[src/rtl/pipeline_stall_controller.sv]
// pipeline_stall_controller
// Stall / bubble / flush sequencing for the 5-stage MIPS pipeline. Merges the
// ID-stage load-use check, an ID-stage taken branch and multi-cycle MEM-stage
// data accesses into PC, IF/ID, ID/EX-select and whole-pipe freeze controls.
// Optional feature: define STALL_COUNTER_EN to add the saturating stall_count
// output and its register.
//
// state | meaning
// ------+--------------------------------------------------------------
// RUN   | normal flow; a multi-cycle memory access freezes and leaves RUN
// WAIT  | memory access still busy; pipe held, wcnt counts down to 1
// DONE  | last cycle of the access; pipe moves, access input ignored

module pipeline_stall_controller #(
  parameter int MEM_LAT = 2,
  parameter int CNT_W   = 16
) (
  input  logic             clk,
  input  logic             rst,
  input  logic             IDEX_mem_read,
  input  logic [4:0]       IDEX_Rt,
  input  logic [4:0]       IFID_Rs,
  input  logic [4:0]       IFID_Rt,
  input  logic             EXMEM_mem_access,
  input  logic             branch_taken,
  output logic             pc_load,
  output logic             IFID_Ld,
  output logic             IFID_flush,
  output logic             sel_signal,
  output logic             pipe_freeze
`ifdef STALL_COUNTER_EN
  ,
  output logic [CNT_W-1:0] stall_count
`endif
);

  localparam logic [1:0] ST_RUN  = 2'd0;
  localparam logic [1:0] ST_WAIT = 2'd1;
  localparam logic [1:0] ST_DONE = 2'd2;

  localparam bit MULTI_CYCLE = (MEM_LAT > 1);
  localparam bit NEEDS_WAIT  = (MEM_LAT > 2);
  localparam logic [3:0] WAIT_LOAD = 4'(MEM_LAT - 2);

  // Reject illegal parameter values at elaboration time.
  if (MEM_LAT < 1 || MEM_LAT > 15 || CNT_W < 1) begin : g_bad_param
    $error("pipeline_stall_controller: MEM_LAT must be 1..15 and CNT_W >= 1");
  end

  logic [1:0] state_q, state_d;
  logic [3:0] wcnt_q, wcnt_d;
  logic       freeze;
  logic       load_use;

  // Hazard conditions; register 0 deliberately gets no special treatment.
  always_comb begin
    freeze   = ((state_q == ST_RUN) && EXMEM_mem_access && MULTI_CYCLE) ||
               (state_q == ST_WAIT);
    load_use = IDEX_mem_read && ((IDEX_Rt == IFID_Rs) || (IDEX_Rt == IFID_Rt));
  end

  // Mealy outputs with priority freeze > load-use > branch; reset forces all low.
  always_comb begin
    pc_load     = 1'b1;
    IFID_Ld     = 1'b1;
    IFID_flush  = 1'b0;
    sel_signal  = 1'b1;
    pipe_freeze = 1'b0;
    if (rst) begin
      pc_load    = 1'b0;
      IFID_Ld    = 1'b0;
      sel_signal = 1'b0;
    end else if (freeze) begin
      pc_load     = 1'b0;
      IFID_Ld     = 1'b0;
      pipe_freeze = 1'b1;
    end else if (load_use) begin
      pc_load    = 1'b0;
      IFID_Ld    = 1'b0;
      sel_signal = 1'b0;
    end else if (branch_taken) begin
      IFID_flush = 1'b1;
    end
  end

  // Next-state and memory-latency down-counter.
  always_comb begin
    state_d = state_q;
    wcnt_d  = wcnt_q;
    case (state_q)
      ST_RUN: begin
        if (EXMEM_mem_access && MULTI_CYCLE) begin
          if (NEEDS_WAIT) begin
            state_d = ST_WAIT;
            wcnt_d  = WAIT_LOAD;
          end else begin
            state_d = ST_DONE;
          end
        end
      end
      ST_WAIT: begin
        if (wcnt_q == 4'd1) begin
          state_d = ST_DONE;
        end else begin
          wcnt_d = wcnt_q - 4'd1;
        end
      end
      ST_DONE: state_d = ST_RUN;
      default: state_d = ST_RUN;
    endcase
  end

  // FSM and counter registers.
  always_ff @(posedge clk or posedge rst) begin
    if (rst) begin
      state_q <= ST_RUN;
      wcnt_q  <= 4'd0;
    end else begin
      state_q <= state_d;
      wcnt_q  <= wcnt_d;
    end
  end

`ifdef STALL_COUNTER_EN
  logic [CNT_W-1:0] stall_count_q, stall_count_d;

  // Saturating count of cycles in which the PC is held.
  always_comb begin
    stall_count_d = stall_count_q;
    if (!pc_load && (stall_count_q != {CNT_W{1'b1}})) begin
      stall_count_d = stall_count_q + 1'b1;
    end
  end

  // Stall counter register.
  always_ff @(posedge clk or posedge rst) begin
    if (rst) begin
      stall_count_q <= '0;
    end else begin
      stall_count_q <= stall_count_d;
    end
  end

  assign stall_count = stall_count_q;
`endif

endmodule

[config.mk]
export PLATFORM = ihp-sg13g2
export DESIGN_NAME = pipeline_stall_controller
export DESIGN_NICKNAME = d
export VERILOG_FILES = /design/src/rtl/pipeline_stall_controller.sv
export SDC_FILE = /design/constraint.sdc
export NUM_CORES = 1
export LEC_CHECK = 0
export BUFFER_PORTS_ARGS = -buffer_cell sg13g2_buf_2
export CORE_AREA = 18 18 81 84
export DETAILED_ROUTE_END_ITERATION = 12
export DIE_AREA = 0 0 99 102
export PLACE_DENSITY_LB_ADDON = 0.25
export SYNTH_ARGS = -nofsm -noshare
export SYNTH_HDL_FRONTEND = slang
export SYNTH_SLANG_ARGS = --single-unit
export TNS_END_PERCENT = 30
[constraint.sdc]
create_clock -name clk -period 0.8 [get_ports clk]
set_input_delay 0.16 -clock clk [delete_from_list [all_inputs] [get_ports clk]]
set_output_delay 0.16 -clock clk [all_outputs]
set_load 0.01 [all_outputs]
==> results.toml, run 1 <==
[layout]
nNetsFinal = 76
diodes = 0
final_util_pct = 18.1
final_cells = 54
largest_reg_flops = 1
syn2layout_area_growth_pct = 88.7
filler_cell_count = 311
drive_above_1_share_pct = 53.7
top_register = "state_q"
fin_area_um2 = 726
reg_top3 = "state_q: 1 flops"

[placement]
placed_cell_area_um2 = 602
post-place-cells = 52
post-dp-hpwl_um = 1220
pre_cts_slack_ns = -0.155
globalplace.congestion = 0.521
numPortBuffers = 24

[clock_tree]
clock_latency_ns = 0
path_clk_slew_ns = 0

[power_and_ir_drop]
power_leader = "combinational logic"
pg_comb_mw = 0.144
combPwrFrac_pct = 66.7
p_leak_nw = 208
power.switching_mw = 0.0568
ir_worst_vdd_uv = 716
seq_power_mw = 0.0716
intPower_mw = 0.158
seq_power_share_pct = 33.2
powerDensity_nw_per_um2 = 297
switching_share_pct = 26.4

[timing]
worst_slew_pin_slew_ns = 0.173
hold_viol = 0
finClkSkew_ns = 0
rsz0062_at_grt = "true"
post-route-period-util_pct = 114
finalSetupViolCount = 4
drv_slew = 0
max_freq_mhz = 1090
holdWs_ns = 0.327
maxSlewHeadroom_pct = 93.1
setup_ws_ns = -0.114
fin_crit_ns = 0.914
drv_fanout = 0

[grt]
grt_pass1_wl_um = 2020
grt_pass1_vias = 295
grt_max_degree = 5
grt_remaining_overflow = 0
track_usage_pct = 1.88
antenna_found_initial = 0

[route]
ant_nets = 0
drc = 0
vias_per_cell = 4.61
num_vias = 249
totalWireLength_um = 1370
wl_per_cell_um = 25.4
drt_pre_antenna_iters = 2
drt_iter0_markers = 4

[synth]
ys_ff_latch = 1
syn_nets = 48
yosys_warnings = 1
ys_types = 14
yosysSeqAreaShare_pct = 12.7
synth_top_area_share_pct = 37.7
yosys.area.top_type = "xor2_1"
synth_area_um2 = 385
postSynthAreaPerCell_um2 = 13.7
netlist_instances = 28
synthTopCellsByArea = "xor2_1, dfrbpq_1, a221oi_1"

[worst_setup_path]
crit_type = "input pin to output pin"
endpoint_kind = "output pin"
cp.required_ns = 0.64
critPathArrivalTime_ns = 0.75
cp-start-kind = "input pin"
crit_fanout = 2

[floorplanning]
die_x_um = 99
die-area_um2 = 10100
initial_core_util_pct = 9.59
coreArea_um2 = 4010
rows = 17
io_pins = 25
tap_cells = 0
die_h_um = 102

[run_status]
violations = "negative setup slack"
run_status = "finished with violations"

[hold_path]
hold_class = "flip-flop to flip-flop"

[job]
drv_cap = 0
==> power by group through the flow <==
stage               clock network, mW  registers [mW]  logic (mW)
floorplan                           0          0.0715      0.0572
global placement                    0          0.0715       0.114
detailed placement                  0          0.0717       0.116
CTS                                 0          0.0717       0.139
global route                        0          0.0718       0.158
==> layout by cell type, fill, tap and decap left out, drive strengths merged <==
master,instances
nor3,4
nor4,2
nand2,1
nand3,1
xor2,10
nand2b,1
inv,3
buf,27
a221oi,3
dfrbpq,1
nor2,1
==> critical path, cell delays in order <==
cell,delay (ns)
buf_8,0.06
xor2_1,0.11
buf_1,0.09
nor4_2,0.12
a221oi_1,0.11
buf_2,0.11
==> repair_timing <==
action / CTS / global route
hold buffers: 0 / 0
setup endpoints to repair: 4 / 4
pin swaps: 7 / 4
resized for setup: 5 / 2
setup buffers: 2 / 0
==> per-stage QoR <==
stage / setup TNS [ns] / power (mW)
global placement: -0.506 / 0.186
global route: -0.676 / 0.230
CTS: -0.437 / 0.210
detailed placement: -0.533 / 0.188
finish: -0.407 / 0.215
floorplan: -0.0607 / 0.129
==> cells in the mapped netlist <==
| cell | number |
|---|---|
| a221oi_1 | 3 |
| buf_1 | 1 |
| dfrbpq_1 | 1 |
| inv_1 | 2 |
| inv_2 | 1 |
| nand2_1 | 1 |
| nand2b_2 | 1 |
| nand3_1 | 1 |
| nor2_1 | 1 |
| nor3_1 | 2 |
| nor3_2 | 2 |
| nor4_1 | 1 |
| nor4_2 | 1 |
| xor2_1 | 10 |
==> per-layer routing <==
| metal | track usage (%) | share of wire (%) | vias up | wire (µm) |
|---|---|---|---|---|
| Metal1 | - | - | 151 | - |
| Metal2 | 4.70 | 56 | 98 | 766 |
| Metal3 | 2.97 | 44 | 0 | 606 |
| Metal4 | 0 | 0 | 0 | 0 |
| Metal5 | 0 | 0 | - | 0 |
==> kinds of logic (layout without fill, tap and decap cells) <==
| family | count (synthesis) | count (layout) | synth area share (%) |
|---|---|---|---|
| AOI/OAI and AO/OA | 3 | 3 | 11.3 |
| and+or+nand+nor | 10 | 10 | 31.6 |
| DFF | 1 | 1 | 12.7 |
| xor gates and xnor gates | 10 | 10 | 37.7 |
| buffers and inverters | 4 | 30 | 6.60 |
==> worst paths after layout <==
check | from | to | slack (ns) | cells past startpoint
setup / recovery | IDEX_Rt[3] | sel_signal | -0.11 | 6
hold / removal | state_q[1]$_DFFE_PP0P_ | state_q[1]$_DFFE_PP0P_ | 0.33 | 2
setup reg to reg | state_q[1]$_DFFE_PP0P_ | state_q[1]$_DFFE_PP0P_ | 0.36 | 2
hold reg to reg | state_q[1]$_DFFE_PP0P_ | state_q[1]$_DFFE_PP0P_ | 0.33 | 2
max in group asynchronous | rst | state_q[1]$_DFFE_PP0P_ | 0.38 | 2
min in group asynchronous | rst | state_q[1]$_DFFE_PP0P_ | 0.40 | 2
==> final cells by class <==
| cell class | count | area [µm²] | share of cell area [%] |
|---|---|---|---|
| sequential | 1 | 49.0 | 6.75 |
| multi-input combinational | 23 | 310 | 42.7 |
| inverter | 3 | 18.1 | 2.50 |
| timing repair buffer | 27 | 348 | 48.0 |
Note: power is estimated with default switching activity, not from simulation.
==> run 2: changes to the inputs <==
CTS_CLUSTER_DIAMETER = 100   (was default)
clock period = 1.2 ns   (was 0.8 ns; I/O delays follow)
==> run 2 against run 1 <==
  * The run now ends clean
  * Register-to-register slack improved by 0.40 ns
  * Sequential share of layout area grew 1.5 points
  * Clock skew unchanged
  * Critical path depth shrank 1
  * Die area unchanged
  * Final cell count decreased by 5.6%
  * Utilization down 3.3 points
  * Critical endpoint is now IFID_Ld
  * Largest power group unchanged
==> results.toml, run 2 (synthesis results as in run 1) <==
[hold_path]
holdPathEnd = "state_q[1]$_DFFE_PP0P_"
hold_class = "flip-flop to flip-flop"
holdPathStages = 2
hold_start = "state_q[1]$_DFFE_PP0P_"

[grt]
track_usage_pct = 1.69
grt_util_metal3_pct = 2.68
grt_pass1_vias = 286
grt_pass1_wl_um = 1820
use_metal2_pct = 4.23
grt_remaining_overflow = 0
grt-busiest-layer = "Metal2"
antenna_found_initial = 0
grt_util_metal4_pct = 0
grt_max_degree = 5

[clock_tree]
path_clk_slew_ns = 0
postCtsSetupBuffers = 0
clock_latency_ns = 0
cts_resized = 0
holdBufCountCts = 0

[power_and_ir_drop]
pg_comb_mw = 0.0763
power_leader = "combinational logic"
seq_power_share_pct = 38.4
switching_share_pct = 30.0
powerDensity_nw_per_um2 = 209
combPwrFrac_pct = 61.4
intPower_mw = 0.0867
power.switching_mw = 0.0372
p_leak_nw = 213
seq_power_mw = 0.0477
ir_worst_vdd_uv = 607
total_power_mw = 0.124

[layout]
syn2layout_area_growth_pct = 54.7
final_common_cell = "buf_2"
largest_reg_flops = 1
filler_cell_count = 311
top_register = "state_q"
diodes = 0
nNetsFinal = 73
reg_top3 = "state_q: 1 flops"
multiInputGateArea_um2 = 310
layout_common_cells = "buf_2, xor2_1, a221oi_1"
drive_above_1_share_pct = 56.9
regArea_um2 = 49.0

[worst_setup_path]
worst-path-buf-inv = 2
r2r-start = "state_q[1]$_DFFE_PP0P_"
endpoint_kind = "output pin"
cpPeakStageDelay_ns = 0.19
reg2reg_slack_ns = 0.76
cp-start-kind = "input pin"
crit_fanout = 2
critPathArrivalTime_ns = 0.87
rr_worst_depth = 2
cp.required_ns = 0.96
r2r_end = "state_q[1]$_DFFE_PP0P_"
crit_top_cell = "buf_2"
crit_chain = "buf_2, xor2_1, nor3_1, a221oi_1, buf_2"
crit_type = "input pin to output pin"
cp_top_family = "buffers and inverters"
crit_slowest_cell = "a221oi_1"

[timing]
drv_fanout = 0
finalSetupViolCount = 0
rsz0062_at_grt = "false"
maxSlewHeadroom_pct = 93.4
max_freq_mhz = 904
setup_ws_ns = 0.0943
hold_viol = 0
drv_slew = 0
fin_setup_tns_ns = 0
worst_slew_pin_slew_ns = 0.166
fin_crit_ns = 1.11
post-route-period-util_pct = 92.1
finClkSkew_ns = 0

[job]
drv_cap = 0

[route]
num_vias = 243
wl_per_cell_um = 24.9
vias_per_cell = 4.76
ant_nets = 0
route.metal4.wl_um = 4
totalWireLength_um = 1270
drt_iter0_markers = 11
drc = 0
drt_pre_antenna_iters = 2
wl_metal2_um = 703
metal3_length_um = 564

[floorplanning]
die_h_um = 102
rows = 17
die-area_um2 = 10100
coreArea_um2 = 4010
initial_core_util_pct = 9.59
io_pins = 25
die_x_um = 99
tap_cells = 0

[run_status]
run_status = "finished clean"

[placement]
pre_cts_slack_ns = 0.0854
globalplace.congestion = 0.512
numPortBuffers = 24
post-dp-hpwl_um = 1180
[run 2: changes by cell type in the layout (fill, tap and decap cells not counted)]
cell    change
buf_2       +6
buf_8       -5
buf_1       -3
buf_16      -1
[run 2: per-layer routing]
| layer | up-vias | part of all wire (%) |
|---|---|---|
| Metal1 | 145 | - |
| Metal2 | 96 | 55 |
| Metal3 | 2 | 44 |
| Metal4 | 0 | 0.31 |
| Metal5 | - | 0 |
[run 2: stage by stage]
step                      area [µm²]  utilization [%]  hold WS (ns)  cells
final                            595             14.8         0.330     51
after global routing             595             14.8         0.348     51
after CTS                        595             14.8         0.334     51
after detailed placement         595             14.8         0.334     51
after global placement           595             14.8         0.331     51
after floorplan                  385                -         0.315     28
[run 2: how the worst max path moves through the flow]
stage / start / end / slack, ns / cells after the start
after global placement: IDEX_Rt[3] / pc_load / 0.08 / 5
final: IDEX_Rt[3] / IFID_Ld / 0.09 / 5
after floorplan: IDEX_Rt[3] / pc_load / 0.17 / 4
after CTS: IDEX_Rt[3] / pc_load / 0.08 / 5
after detailed placement: IDEX_Rt[3] / pc_load / 0.09 / 5
after global routing: IDEX_Rt[3] / pc_load / 0.01 / 5
[run 2: power by group through the flow]
stage	Sequential, mW	Combinational [mW]	Clock [mW]
global route	0.0478	0.0837	0
global placement	0.0477	0.0759	0
detailed placement	0.0477	0.0764	0
CTS	0.0477	0.0767	0
floorplan	0.0477	0.0382	0
[run 2: worst min-delay path, stage by stage (launching register included)]
cell	delay, ns
dfrbpq_1	0.15
nand2b_2	0.10
inv_2	0.04
[run 2: cell type report]
cell class	instances	share of cell area [%]
flip-flops and latches	1	8.23
repair buffers	24	36.6
multi-input cells	23	52.1
inverters	3	3.05
